### config.mk
export PLATFORM = ihp-sg13g2
export DESIGN_NAME = up_down_dir_decoder
export DESIGN_NICKNAME = d
export VERILOG_FILES = /design/src/rtl/up_down_dir_decoder.sv
export SDC_FILE = /design/constraint.sdc
export NUM_CORES = 1
export LEC_CHECK = 0
export ABC_AREA = 1
export BUFFER_PORTS_ARGS = -buffer_cell sg13g2_buf_4
export CAP_MARGIN = 0
export CORE_MARGIN = 17
export CORE_UTILIZATION = 30
export DETAILED_ROUTE_END_ITERATION = 12
export GPL_TIMING_DRIVEN = 0
export PLACE_DENSITY = 0.55
export SLEW_MARGIN = 20
export SYNTH_ARGS = -nofsm -noshare
export SYNTH_HDL_FRONTEND = slang
export SYNTH_SLANG_ARGS = --single-unit
### constraint.sdc
create_clock -name clk -period 1.45 [get_ports clk]
set_input_delay 0.0725 -clock clk [delete_from_list [all_inputs] [get_ports clk]]
set_output_delay 0.0725 -clock clk [all_outputs]
set_load 0.02 [all_outputs]
### src/rtl/up_down_dir_decoder.sv
// Receive side of the up/down counter link: rebuilds the per-step direction
// command from successive count samples and flags steps that no legal command explains.
module up_down_dir_decoder #(
  parameter int ERR_W = 8
) (
  input  logic             clk,
  input  logic             reset,
  input  logic [3:0]       count_in,
  input  logic             in_valid,
  input  logic             resync,
  input  logic             err_clr,
  output logic [1:0]       dir,
  output logic             dir_valid,
  output logic             jump_err,
  output logic [3:0]       run_len,
  output logic [ERR_W-1:0] err_cnt
);

  typedef enum logic {
    EMPTY = 1'b0,
    TRACK = 1'b1
  } state_e;

  typedef enum logic [1:0] {
    CODE_HOLD = 2'b00,
    CODE_UP   = 2'b01,
    CODE_DOWN = 2'b10,
    CODE_JUMP = 2'b11
  } code_e;

  localparam logic [ERR_W-1:0] ERR_MAX = '1;
  localparam logic [3:0]       RUN_MAX = 4'd15;

  state_e     state;
  logic [3:0] prev;
  logic [3:0] delta;
  code_e      code;
  logic       decode_en;
  logic       is_jump;
  logic [3:0] next_run_len;

  // A sample is decoded only while a reference is held; resync discards it.
  assign decode_en = in_valid && !resync && (state == TRACK);
  assign delta     = count_in - prev;  // 4-bit subtraction gives the mod-16 step
  assign is_jump   = decode_en && (code == CODE_JUMP);

  // NOTE: every variable driven here gets a default first, so no path can infer a latch.
  always_comb begin
    code         = CODE_JUMP;
    next_run_len = 4'd0;
    unique case (delta)
      4'd0:    code = CODE_HOLD;
      4'd1:    code = CODE_UP;
      4'd15:   code = CODE_DOWN;
      default: code = CODE_JUMP;
    endcase
    // run_len==0 marks "no legal code since reset/jump/resync", so dir is
    // only a valid comparison reference when run_len is non-zero.
    if (code == CODE_JUMP) begin
      next_run_len = 4'd0;
    end else if (run_len != 4'd0 && code_e'(dir) == code) begin
      next_run_len = (run_len == RUN_MAX) ? RUN_MAX : run_len + 4'd1;
    end else begin
      next_run_len = 4'd1;
    end
  end

  // NOTE: sequential state uses non-blocking assignments only, so every register
  // samples the pre-edge values regardless of statement order.
  always_ff @(posedge clk) begin
    if (reset) begin
      state     <= EMPTY;
      prev      <= 4'd0;
      dir       <= CODE_HOLD;
      dir_valid <= 1'b0;
      jump_err  <= 1'b0;
      run_len   <= 4'd0;
      err_cnt   <= '0;
    end else begin
      dir_valid <= 1'b0;
      jump_err  <= 1'b0;

      if (err_clr) begin
        err_cnt <= '0;
      end else if (is_jump && err_cnt != ERR_MAX) begin
        err_cnt <= err_cnt + 1'b1;
      end

      if (resync) begin
        state   <= EMPTY;
        run_len <= 4'd0;
      end else if (in_valid) begin
        prev <= count_in;
        if (state == EMPTY) begin
          state <= TRACK;
        end else begin
          dir       <= code;
          dir_valid <= 1'b1;
          jump_err  <= (code == CODE_JUMP);
          run_len   <= next_run_len;
        end
      end
    end
  end

endmodule

; ---- After elaboration in Yosys (flattened, before gate mapping)
; Index checks and enable logic that the tools add are counted.
[op_classes]
bitwise_logic = 3
multipliers = 0
reduce_logical = 15
shift = 0
eq_ne = 6
order_cmp = 0
n_addsub = 3
n_mux = 5
div = 0
[op_table]
columns = operator, count
row1 = $mux W4, 3
row2 = $add A8 B1 Y8 const B, 1
row3 = $eq A4 B4 Y1 const B, 2
row4 = $ne A8 B8 Y1 const B, 1
row5 = $pmux W2 S3, 1
row6 = $logic_and A1 B1 Y1, 5
row7 = $add A4 B1 Y4 const B, 1
row8 = $eq A4 B1 Y1 const B, 1
row9 = $logic_not A4 Y1, 1
row10 = $reduce_and A2 Y1, 2
row11 = $reduce_bool A4 Y1, 1
row12 = $reduce_or A2 Y1, 2
row13 = $reduce_or A4 Y1, 1
row14 = $sub A4 B4 Y4, 1
row15 = $not A1 Y1, 3
row16 = $reduce_and A3 Y1, 1
row17 = $reduce_or A3 Y1, 1
row18 = $eq A2 B2 Y1, 1
row19 = $eq A2 B2 Y1 const B, 1
row20 = $logic_not A1 Y1, 1
row21 = $mux W1, 1
[totals]
latchBits = 0
ff_bits = 21
romBits = 0
wordCells = 39
memories = 0
ram_bits = 0
out_inout_bits = 16
in_bits = 9

; ---- Logic depth before layout (Yosys ltp)
; Gate-level depths: netlist (run 1).
[depth]
depth_word = 7
mapped_depth = 15
mapped_depth_nobuf = 15

; ---- Worst setup path before layout (run 1)
; OpenSTA, ideal clock, no wires.
[synth_timing]
path_kind = reg-to-reg
startpoint = register prev[2]
endpoint = register err_cnt[6]
arrival_time_ps = 1150
stages_incl_launch_ff = 14
t_required_ps = 1331
setup_ps = 119
n_path_buf = 0
path_slack_ps = 181
synth_period_minus_slack_ps = 1269
cell_sequence = dfrbpq_1 > xnor2_1 > nor2b_2 > nor2b_2 > nor2_2 > nor2_2 > nand2_2 > nand2_2 > nor3_2 > nand2_2 > nor2b_2 > nand2_2 > nand2_1 > nor2_1
[synth_between]
elab_chain_len = 6
word_cells_on_any_way = 8
classes_between = add/sub: 1 / eq/ne: 3 / mux: 1 / reduce/logical: 3
[synth_rtl]
columns = item, line
row1 = start: declaration, 35  ; logic [3:0] prev;
row2 = start signal: assignment, 93  ; prev <= count_in;
row3 = $sub A4 B4 Y4 (*), 44  ; assign delta = count_in - prev;
row4 = "$eq A4 B4 Y1, or another cell as far along", 51  ; unique case (delta)
row5 = $pmux W2 S3 (*), 51
row6 = $eq A2 B2 Y1 (*), 45  ; assign is_jump = decode_en && (code == CODE_JUMP);
row7 = $logic_and A1 B1 Y1 (*), 45
row8 = $logic_and A1 B1 Y1 (*), 85  ; end else if (is_jump && err_cnt != ERR_MAX) begin
row9 = end signal: assignment, 86  ; err_cnt <= err_cnt + 1'b1;
row10 = end: declaration, 16  ; output logic [ERR_W-1:0] err_cnt
; Mark *: on every way between the ends. The rest lies on a longest branch, timed or not.
; A chain may end at the register's enable or synchronous reset.

; ---- Worst setup path in the final report (run 1)
; Ends and elaborated chain as after synthesis.

==> results of run 1 <==
## critical path, cell delays in order (launching register included)
cell	delay, ns
sg13g2_dfrbpq_2	0.21
sg13g2_xnor2_1	0.10
sg13g2_nor2b_2	0.16
sg13g2_nor2b_2	0.06
sg13g2_nor2_2	0.06
sg13g2_nor2_2	0.04
sg13g2_nand2_2	0.06
sg13g2_nand2_2	0.09
sg13g2_nor3_2	0.09
sg13g2_buf_2	0.11
sg13g2_nand2_2	0.05
sg13g2_nor2b_2	0.08
sg13g2_nand2_2	0.07
sg13g2_nand2_1	0.04
sg13g2_nor2_1	0.03
## sequential cells by signal (all words and copies together) (netlist names)
name       count
err_cnt        8
prev           4
dir_valid      1
state          1
dir            2
run_len        4
jump_err       1
## cell families after synthesis
kind of cell | synth area share
and+or+nand+nor | 0.297
DFF | 0.481
AOI/OAI and AO/OA | 0.116
other | 0.00339
buffers and inverters | 0.0551
xor gates and xnor gates | 0.0475
## routing by layer
layer | track usage | up-vias | routed length (um)
Metal4 | 0 | 0 | 29
Metal3 | 0.0594 | 12 | 1600
Metal5 | 0 | - | 0
Metal1 | - | 596 | -
Metal2 | 0.0996 | 447 | 2110
## layout by cell type (no fill, tap or decap), types with 4 or more instances in the layout
master	n
sg13g2_a21oi_1	15
sg13g2_buf_1	8
sg13g2_buf_4	29
sg13g2_dfrbpq_1	19
sg13g2_inv_1	21
sg13g2_nand2_1	15
sg13g2_nand2_2	10
sg13g2_nand3_1	5
sg13g2_nor2_1	18
sg13g2_nor3_1	5
sg13g2_o21ai_1	7
sg13g2_tiehi	21
sg13g2_xor2_1	4
## per-stage QoR
stage               area [um2]   util  worst slack, ns  power, mW
floorplan                 2290      -            0.181      0.889
global placement          2630  0.395          0.00152      0.920
detailed placement        2630  0.395          -0.0378      0.923
CTS                       2750  0.413          0.00289       1.20
global route              2820  0.423          -0.0372       1.25
finish                    2820  0.423           0.0667       1.20
## area by class of cell
type / instances / area [um2]
Fill cell: 434 / 3850
Tie cell: 21 / 152
Sequential cell: 21 / 1030
Inverter: 21 / 120
Clock buffer: 5 / 72.6
Timing Repair Buffer: 33 / 415
Clock inverter: 3 / 16.3
Multi-Input combinational cell: 105 / 1010
## repair_timing
item,in CTS,in global routing
setup endpoints to repair,5,11
setup buffers,3,6
pin swaps,2,5
resized for setup,1,7
## power by group
group | internal, mW | switching (mW)
Combinational | 0.0534 | 0.0724
Clock | 0.133 | 0.139
Sequential | 0.795 | 0.00592
## path summary, 6_finish.rpt
| kind | endpoint | slack (ns) | cells after the start |
|---|---|---|---|
| worst max-delay path | err_cnt[6]$_SDFFE_PP0P_ | 0.07 | 14 |
| worst min-delay path | dir[1]$_SDFFE_PP0P_ | 0.02 | 2 |
| worst max register to register | err_cnt[6]$_SDFFE_PP0P_ | 0.07 | 14 |
| worst min register to register | state$_SDFFE_PP0P_ | 0.30 | 2 |
==> impl.org, run 1 <==
** CTS
- Counting along the longest clock path gives a buffer depth of 2.
- The root buffer cell chosen for the clock tree is sg13g2_buf_4.
- Num CTS Buffers :: 5
- In this run, post-CTS hold repair placed 0 buffers.
- H-Tree Depth :: 2
- After clock tree synthesis, the clock-pin slew on the worst setup and hold paths is roughly 0.05 ns.
- CTS saw 21 sinks.
- For the worst-skew pair, the clock arrives at the later sink with an insertion delay of between 0.15 and 0.2 ns.
- TritonCTS built the clock tree.

** Pwr
- In this run the power density over the cells is between 400 and 500 mW/mm2.
- For this design the static power due to leakage is ~250 nW.
- IR Drop Worst-Case VDD :: around 7.9 mV

** STA
- Dividing the final minimum period by the clock period gives 0.954.
- For the pin with the worst max-slew slack, the measured transition is between 0.3 and 0.4 ns.
- Unrepaired setup endpoints after global routing :: true
- The max-fanout violation count came to 0.
- Max_slew headroom :: 0.869
- Final setup violation count :: 0
- The final count of pins violating max slew came to 0.
- The hold violation count in the final report came to 0.
- Adding up every negative setup slack in the final design gives 0 ns.
- Timing would allow up to 723 MHz.
- Worst hold margin :: between 0.015 and 0.02 ns
- The routed design could run at a clock period as short as 1.38 ns.
- Between clock sinks in the finished design, the worst skew comes to 0.00552 ns.

** Detailed routing
- The pre-antenna-repair detailed-routing pass consisted of 4 iterations.
- The detail route stage leaves a number of antenna-violating nets equal to 0.
- After detailed routing, the number of vias per cell comes to slightly above 5.
- Summed over all layers, the routed wires come to 3740 um.
- After detailed routing, the average wire length per cell comes to ~18 um.
- Across all layers, the routed design uses 1055 vias.
- Number of remaining DRC errors :: 0
- First-iteration detailed-routing DRC count :: 34

** Synthesis
- In the synthesized netlist, the number of instances is 148.
- Yosys attributes the largest share of cell area to sg13g2_dfrbpq_1 48%, sg13g2_a21oi_1 6.8%, sg13g2_nor2_1 6.4%.
- The share of synthesized area in the top cell type comes to 0.481.
- After synthesis, the mean cell area works out to 14.5 um2.
- After synthesis the netlist holds a flip-flop and latch count of 21.
- Top cells by count, synth :: 21 x sg13g2_dfrbpq_1, 19 x sg13g2_inv_1, 19 x sg13g2_nor2_1
- Netlist cell types :: 24
- sg13g2_dfrbpq_1 is the most common cell in the netlist.
- Sequential-to-total area share from yosys stat :: 0.481
- For this run, the number of Yosys warnings is 1.
- Dominant register cell in the synthesized netlist :: sg13g2_dfrbpq_1
- Post-synth top area cell :: sg13g2_dfrbpq_1
- The synthesized netlist occupies a cell area of between 0.002 and 0.0025 mm2.

** Die
- Height of the chip :: 118 um
- In this run the horizontal extent of the chip is between 100 and 150 um.
- The initial utilization of the core area, before any placement, comes to 0.321.
- Number of well-tap cells placed :: 0
- Full die area :: 0.0140 mm2
- Core Region :: between 0.006 and 0.007 mm2
- Top-level I/O count :: 25
- After floorplanning, the core was divided into 21 placement rows.

** Worst setup path
- Startpoint kind of the worst setup timing path :: flip-flop
- STA classifies the critical path endpoint as a flip-flop.
- Critical path class :: reg -> reg
- In this run the critical register-to-register path is launched from prev[2]$_SDFFE_PP0P_.
- Worst-path maximum fanout :: 4
- Startpoint of the worst setup timing path :: prev[2]$_SDFFE_PP0P_
- Data arrival time of the critical path :: 1.46 ns
- For the worst setup path, the data required time is 1.53 ns.

** Layout
- Once layout is complete, the cells apart from fillers number 209.
- The repair_antennas step left the layout with diodes totalling 0.
- Compared with the post-synthesis result, the final layout area differs by 31.7%.
- Total number of nets in the final design :: 217
- Layout cell share with drive strength beyond 1 :: 0.268

** Run status
- Status :: complete, no violations

** Placed design
- Port Buf Inserts :: 24
- Once placement completed, the tool counted placed cells totaling around 190.
- Final HPWL DP :: between 2000 and 3000 um
- At the end of routability-driven placement, the weighted congestion stood at ~0.46.

** Worst hold path
- Type of the worst min-delay path :: in -> reg
- In this run the most critical hold path is launched from reset.

** Global route
- Global router's overall resource usage :: 0.0385
- Vias in the first global route :: between 1k and 1.5k
- Overflow left after global routing :: 0
- Maximum number of pins on one net before global-route repair :: 9
- The initial antenna violation count was 0.
- First-pass GRT wire length :: approximately 6000 um

** Flow run
- Max-cap violations in this run came to 0.
(Power assumes the default switching activity.)
==> inputs of run 2 (changes only) <==
Settings changed: CORE_UTILIZATION 30 to 35, PLACE_DENSITY 0.55 to 0.61.
Clock period 1.45 ns to 1.75 ns, I/O delays scaled along.
==> run 2 against run 1 <==
Effect of this change:
- sequential share of layout area grew 1.2 points
- highest routed layer unchanged
- critical path depth decreased by 1
- first-iteration DRC count down 29%
- register-to-register slack gained 0.19 ns
- via count fell by 5.3%
- clock power fell by 18%
- flip-flop and latch count did not move
- final cell count down 4.3%
- worst hold slack improved by 0.021 ns
- clock skew about the same
- setup slack better by 0.19 ns
- cell area down 3.4%
==> impl.org, run 2 (synthesis results as in run 1) <==
** Run status
- The flow ran to the end, and the final reports show no timing, DRC or antenna violations.

** CTS
- Maximum root-to-sink buffer count :: 2
- Hold-fix buffers at CTS :: 0
- CTS saw 21 sinks.
- In this run the post-CTS setup repair buffer count came out at 0.
- The later pin in the worst-skew pair is clocked with a latency of 0.19 ns.
- Num CTS Buffers :: 5
- The tree is rooted in a sg13g2_buf_4.
- After clock tree synthesis, the repair step resized 0 gates.
- TritonCTS built the clock tree.
- Clock-pin slew was measured on the worst setup and hold paths at ~0.05 ns.
- In this run the number of H-tree levels came out at 2.

** Worst setup path
- In this run the critical register-to-register path is captured at err_cnt[6]$_SDFFE_PP0P_.
- The startpoint identified for the worst register-to-register timing path is prev[2]$_SDFFE_PP0P_.
- The critical path is of the reg -> reg type.
- In this run the worst path has a maximum fanout of 6.
- Data arrival time of the critical path :: around 1.6 ns
- Crit path capture type :: flip-flop
- STA classifies the critical path startpoint as a flip-flop.
- At the worst endpoint, the required time is roughly 1.8 ns.
- The critical path starts at prev[2]$_SDFFE_PP0P_.
- Worst Reg-to-Reg Cells :: 13
- Reg2Reg Setup Slack :: about 0.26 ns

** Layout
- Most common cell after layout, fill and taps aside :: sg13g2_buf_4
- The register with the most flip-flops in the layout has 8 of them.
- Summing all multi-input logic gate instances after layout gives ~990 um2.
- Compared with the post-synthesis result, the final layout area differs by 27.2%.
- In the final layout, the share of cells above drive strength 1 is 0.235.
- Registers with the highest flip-flop counts :: err_cnt (8), prev (4), run_len (4)
- Total number of nets in the final design :: around 210
- Fill cells in the final layout number about 380.
- Register bank with the most flops :: err_cnt
- The repair_antennas step left the layout with diodes totalling 0.
- Final non-filler cell total :: 200
- Area occupied by registers :: 0.00103 mm2
- Commonest non-fill, non-tap cells in the layout :: 29 x sg13g2_buf_4, 22 x sg13g2_inv_1, 21 x sg13g2_dfrbpq_1, 21 x sg13g2_tiehi, 19 x sg13g2_nor2_1

** STA
- Final setup violation count :: 0
- In the finished design, the share of the clock period the worst path needs comes to 0.852.
- Setup total negative slack on the finished layout was measured at 0 ns.
- The hold violation count in the final report came to 0.
- Worst setup skew after layout :: 0.00544 ns
- Derived from the worst setup path, the maximum achievable clock frequency is approximately 670 MHz.
- Setup repair after global routing left no endpoint under its margin.
- Subtracting the final worst setup slack from the clock period gives 1.49 ns.
- The max-fanout violation count came to 0.
- Max_slew headroom :: 0.865
- The worst path meets setup with 0.259 ns of slack.
- Final slew viol count :: 0
- At the pin with the least slew margin, the transition time is about 0.34 ns.

** Placed design
- Port Buf Inserts :: 24
- Before CTS, the worst setup slack after placement is 0.265 ns.
- Detailed placement ended at an HPWL of approximately 2900 um.
- After detailed placement, the design holds a cell count of 192.
- RD Place Congestion :: 0.467

** Die
- The flow inserted 0 tap cells.
- The die covers about 0.013 mm2.
- Row generation in the floorplan step produced 20 rows.
- Width of the chip :: approximately 110 um
- The initial utilization of the core area, before any placement, comes to 0.364.
- Core Region :: around 0.0059 mm2
- During I/O placement, the number of pins put on the boundary was 25.
- Height of the chip :: ~110 um

** Pwr
- Static Leak :: roughly 210 nW
- Dividing total power by cell area gives a power density of 360 mW/mm2.
- Total power for the finished layout comes to 0.979 mW.
- IR Drop Worst-Case VDD :: 2.05 mV

** Detailed routing
- Wires add up to roughly 3600 um.
- In the routed design, unresolved DRC markers number 0.
- Detailed routing inserted a total of between 900 and 1k vias.
- The pre-antenna-repair detailed-routing pass consisted of 4 iterations.
- Dividing the detail-routed wire length by the instance count gives 17.8 um.
- The count of nets left with antenna violations once routing finished came out at 0.
- Using the TritonRoute via totals, the vias-per-cell ratio works out to ~5.
- The detailed router finished its first iteration with 24 violations.

** Worst hold path
- Counting instances, the worst hold path has a depth of 2.
- In this run the worst hold path is classified as in -> reg.
- The path with the worst hold slack has its endpoint at dir[1]$_SDFFE_PP0P_.
- Critical hold path startpoint :: reset

** Global route
- Entering global routing, the biggest net connects 9 pins.
- Vias in the first global route :: 1074
- Antenna violations before repair :: 0
- In the global route stage, overall resource usage came out at 0.0435.
- The total overflow left after global routing is 0.
- The first global-routing pass estimated 6050 um of wire.

** Flow run
- Number of maximum-capacitance constraint violations :: 0
## run 2: worst max path at each step
stage	end	slack (ns)	cells past startpoint
after floorplan	err_cnt[6]$_SDFFE_PP0P_	0.48	13
after global routing	err_cnt[6]$_SDFFE_PP0P_	0.07	13
final	err_cnt[6]$_SDFFE_PP0P_	0.26	13
after global placement	err_cnt[6]$_SDFFE_PP0P_	0.31	13
after CTS	err_cnt[6]$_SDFFE_PP0P_	0.25	13
after detailed placement	err_cnt[6]$_SDFFE_PP0P_	0.27	13
## run 2: cell type report
type	instances	share of cell area
Sequential cell	21	0.378
Multi-Input combinational cell	105	0.362
Timing Repair Buffer	24	0.128
Tie cell	21	0.0560
Inverter	21	0.0433
Clock buffer	5	0.0266
Clock inverter	3	0.00600
## run 2: metal layers
layer   wire [um]  track usage  vias up  part of all wire
Metal1          -            -      578                 -
Metal2       2060        0.109      414              0.58
Metal3       1480       0.0693        7              0.42
Metal4         15            0        0            0.0042
Metal5          0            0        -                 0
## run 2: power by group
part / internal [mW] / switching (mW)
Sequential: 0.658 / 0.00474
Combinational: 0.0380 / 0.0557
Clock: 0.110 / 0.112
Total: 0.806 / 0.173
## run 2: worst max-delay path, cell delays in order (launching register included)
cell and delay, ns:
sg13g2_dfrbpq_1 0.22, sg13g2_xnor2_1 0.14, sg13g2_nor2b_2 0.17, sg13g2_nor2b_2 0.05, sg13g2_nor2_2 0.05, sg13g2_nor2_2 0.04, sg13g2_nand2_2 0.06, sg13g2_nand2_2 0.10
sg13g2_nor3_2 0.21, sg13g2_nand2_2 0.10, sg13g2_nor2b_2 0.09, sg13g2_nand2_2 0.07, sg13g2_nand2_1 0.04, sg13g2_nor2_1 0.03
## run 2: per-stage QoR
stage	util	instance area, um2	hold WS (ns)
after floorplan	-	2290	0.140
after global placement	0.448	2630	0.233
after detailed placement	0.448	2630	0.234
after CTS	0.463	2720	0.0308
after global routing	0.463	2720	0.0257
final	0.463	2720	0.0380
==> inputs of run 3 (changes only) <==
Settings changed: SETUP_SLACK_MARGIN from default to 0.3.
Clock period 1.75 ns to 1.4 ns, I/O delays scaled along.
==> run 3 against run 2 <==
Effect of this change:
- non-clock buffer count grew 14
- fmax grew 9.0%
- core utilization grew 3.6 points
- wire length grew 10%
- setup slack lost 0.23 ns
- flip-flop and latch count is the same
- die area is the same
- largest power group unchanged
- global-route usage grew 0.23 points
- combinational power grew 74%
- worst hold slack lost 0.021 ns
- clock power grew 26%
==> impl.org, run 3 (synthesis results as in run 1) <==
** Global route
- Entering global routing, the biggest net connects 9 pins.
- Global router's overall resource usage :: 0.0458
- After global routing the overflow that remains totals 0.
- The initial antenna violation count was 0.
- First-pass GRT wire length :: 6350 um
- Vias in the first global route :: roughly 1.1k

** Die
- The floorplan has 20 rows.
- In this run the count of I/O pins placed on the die edge is 25.
- Number of well-tap cells placed :: 0
- Effective utilization at floorplan :: 0.364
- Full die area :: about 0.013 mm2
- Core Region :: slightly below 0.006 mm2
- The die is approximately 110 um tall.
- Width of the chip :: 112 um

** Layout
- Leaving out fill and tap cells, the most frequent cell in the layout is sg13g2_buf_4.
- Final non-filler cell total :: between 200 and 250
- Counting flops per register, the top entry is err_cnt.
- The library cells used most frequently in the layout, excluding fill and tap cells, are 29 x sg13g2_buf_4, 21 x sg13g2_tiehi, 20 x sg13g2_inv_1.
- In the final layout, the share of cells above drive strength 1 is 0.322.
- At the end of the flow, the number of nets in the layout was between 200 and 250.
- Number of fill cells :: between 300 and 400
- Registers with the highest flip-flop counts :: err_cnt (8), prev (4), run_len (4)
- Number of diodes added for antenna fixing :: 0
- Layout overhead on the synthesized area :: 37.0%
- The register with the most flip-flops in the layout has 8 of them.

** CTS
- Counting the buffers created by CTS gives 5.
- The clock passes through at most 2 buffers.
- Number of clock sinks seen by CTS :: 21
- Root Buffer Master :: sg13g2_buf_4
- Clock-pin slew reported for the worst setup and hold paths after clock tree synthesis :: 0.05 ns
- Clock tree from TritonCTS :: built
- The clock tree synthesis step divided the H-tree into 2 levels.
- Clk Latency, worst-skew pair :: 0.19 ns

** Pwr
- Power per Cell Area :: between 400 and 500 mW/mm2
- The analysis attributes to cell leakage a power of 200 nW.
- IR analysis of the VDD net gives a maximum drop of ~5.1 mV.
- Power comes to about 1.3 mW.

** Worst setup path
- In this design, the stage delay of the slowest critical-path cell is 0.20 ns.
- Worst-path maximum fanout :: 3
- Most frequent CP cell :: sg13g2_nand2_2
- Critical path class :: reg -> reg
- Data arrival time of the critical path :: between 1 and 1.5 ns
- For the worst setup path, the data required time is about 1.5 ns.
- Crit path capture type :: flip-flop
- The slowest stage of the critical path is the sg13g2_dfrbpq_2 cell.
- The worst setup path is launched from a flip-flop.
- The signal on the critical path passes through xnor2_1 > nor2b_2 > nor2b_2 > nor2b_1 > nor2_2 > nand2_2 > nand2_2 > nor3_2 > buf_2 > nand2_2 > nor2b_2 > nand2_2 > nand2_1 > nor2_1.

** STA
- Setup repair after global routing could not meet its margin everywhere.
- Worst setup skew after layout :: between 0.004 and 0.005 ns
- Of the available clock period, the critical path in the final layout requires 0.977.
- Static timing analysis puts the maximum clock frequency at between 700 and 800 MHz.
- The final count of pins violating max slew was 0.
- At the pin with the least slew margin, the transition time is about 0.36 ns.
- Post-layout min period :: roughly 1.4 ns
- Final setup violation count :: 0
- The max-fanout violation count came to 0.
- Max_slew headroom :: 0.857
- Number of hold-slack violations in the final timing report :: 0
- In the final timing run, aggregate negative setup slack is 0 ns.

** Placed design
- In this run, placement finished with an instance count of 192.
- Final HPWL DP :: 3020 um
- Input and output buffers added on the ports amount to 24.
- The congestion estimate from routability-driven global placement came to 0.467.

** Detailed routing
- Number of nets with antenna violations after routing :: 0
- In the routed design, unresolved DRC markers number 0.
- The first detailed-routing pass took 4 iterations.
- After detailed routing, the number of vias per cell comes to 5.09.
- Dividing the detail-routed wire length by the instance count gives between 15 and 20 um.
- Total number of vias :: approximately 1.1k
- First-iteration detailed-routing DRC count :: between 50 and 60
- Wires add up to a little under 4000 um.

** Run status
- Status :: complete, no violations

** Worst hold path
- Type of the worst min-delay path :: in -> reg

** Flow run
- Max-cap violations in this run came to 0.
-- run 3: cell types whose count changed in the layout (fill, tap and decap cells not counted), moves of 3 or more --
cell	previous run	this run
sg13g2_nand2_2	8	12
sg13g2_nor3_2	1	4
sg13g2_nand2_1	17	13
sg13g2_a21oi_1	16	13
sg13g2_buf_1	0	10
sg13g2_nor2_2	2	5
sg13g2_a21oi_2	2	5
sg13g2_dfrbpq_2	0	3
sg13g2_dfrbpq_1	21	18
sg13g2_nor2_1	19	16
sg13g2_nor3_1	6	3
-- run 3: final timing paths --
kind	startpoint	to	slack [ns]	cells past startpoint
setup / recovery	prev[2]$_SDFFE_PP0P_	err_cnt[6]$_SDFFE_PP0P_	0.03	14
hold / removal	reset	dir[1]$_SDFFE_PP0P_	0.02	2
setup reg to reg	prev[2]$_SDFFE_PP0P_	err_cnt[6]$_SDFFE_PP0P_	0.03	14
hold reg to reg	state$_SDFFE_PP0P_	state$_SDFFE_PP0P_	0.30	2
-- run 3: power by group --
| part | internal (mW) | total (mW) | switching (mW) |
|---|---|---|---|
| combinational | 0.0766 | 0.163 | 0.0861 |
| clock | 0.138 | 0.282 | 0.143 |
| sequential | 0.824 | 0.829 | 0.00549 |
-- run 3: metrics by stage --
step           hold slack [ns]  instance area [um2]   util  setup slack, ns
3_3_place_gp             0.216                 2650  0.450          -0.0201
5_1_grt                0.00235                 2930  0.499          -0.0884
6_report                0.0172                 2930  0.499           0.0325
2_1_floorplan            0.123                 2300      -            0.143
4_1_cts                 0.0105                 2850  0.485           0.0313
3_5_place_dp             0.218                 2650  0.450           -0.105
-- run 3: worst max-delay path, delay by kind of cell (launching register included) --
kind	cells	cell delay [ns]
buf+inv	1	0.12
flops	1	0.20
simple gates	12	0.83
xor+xnor	1	0.10
-- run 3: final cells by class --
| cell class | instances | area (um2) | share of cell area |
|---|---|---|---|
| tie cells | 21 | 152 | 0.0519 |
| clock buffers | 5 | 72.6 | 0.0247 |
| repair buffers | 38 | 486 | 0.166 |
| inverters | 21 | 122 | 0.0414 |
| multi-input cells | 105 | 1050 | 0.358 |
| clock inverters | 3 | 16.3 | 0.00557 |
| flip-flops and latches | 21 | 1030 | 0.353 |
-- run 3: repair_timing --
| action | CTS | global route |
|---|---|---|
| resized for setup | 5 | 12 |
| pin swaps | 5 | 3 |
| setup buffers | 11 | 3 |
| endpoints found under the setup margin | 13 | 15 |
| hold buffers | 0 | 0 |
-- run 3: per-layer routing --
metal / GRT usage / part of all wire / routed length, um
Metal5: 0 / 0 / 0
Metal4: 0.00192 / 0.023 / 89
Metal2: 0.121 / 0.57 / 2260
Metal3: 0.0670 / 0.40 / 1580
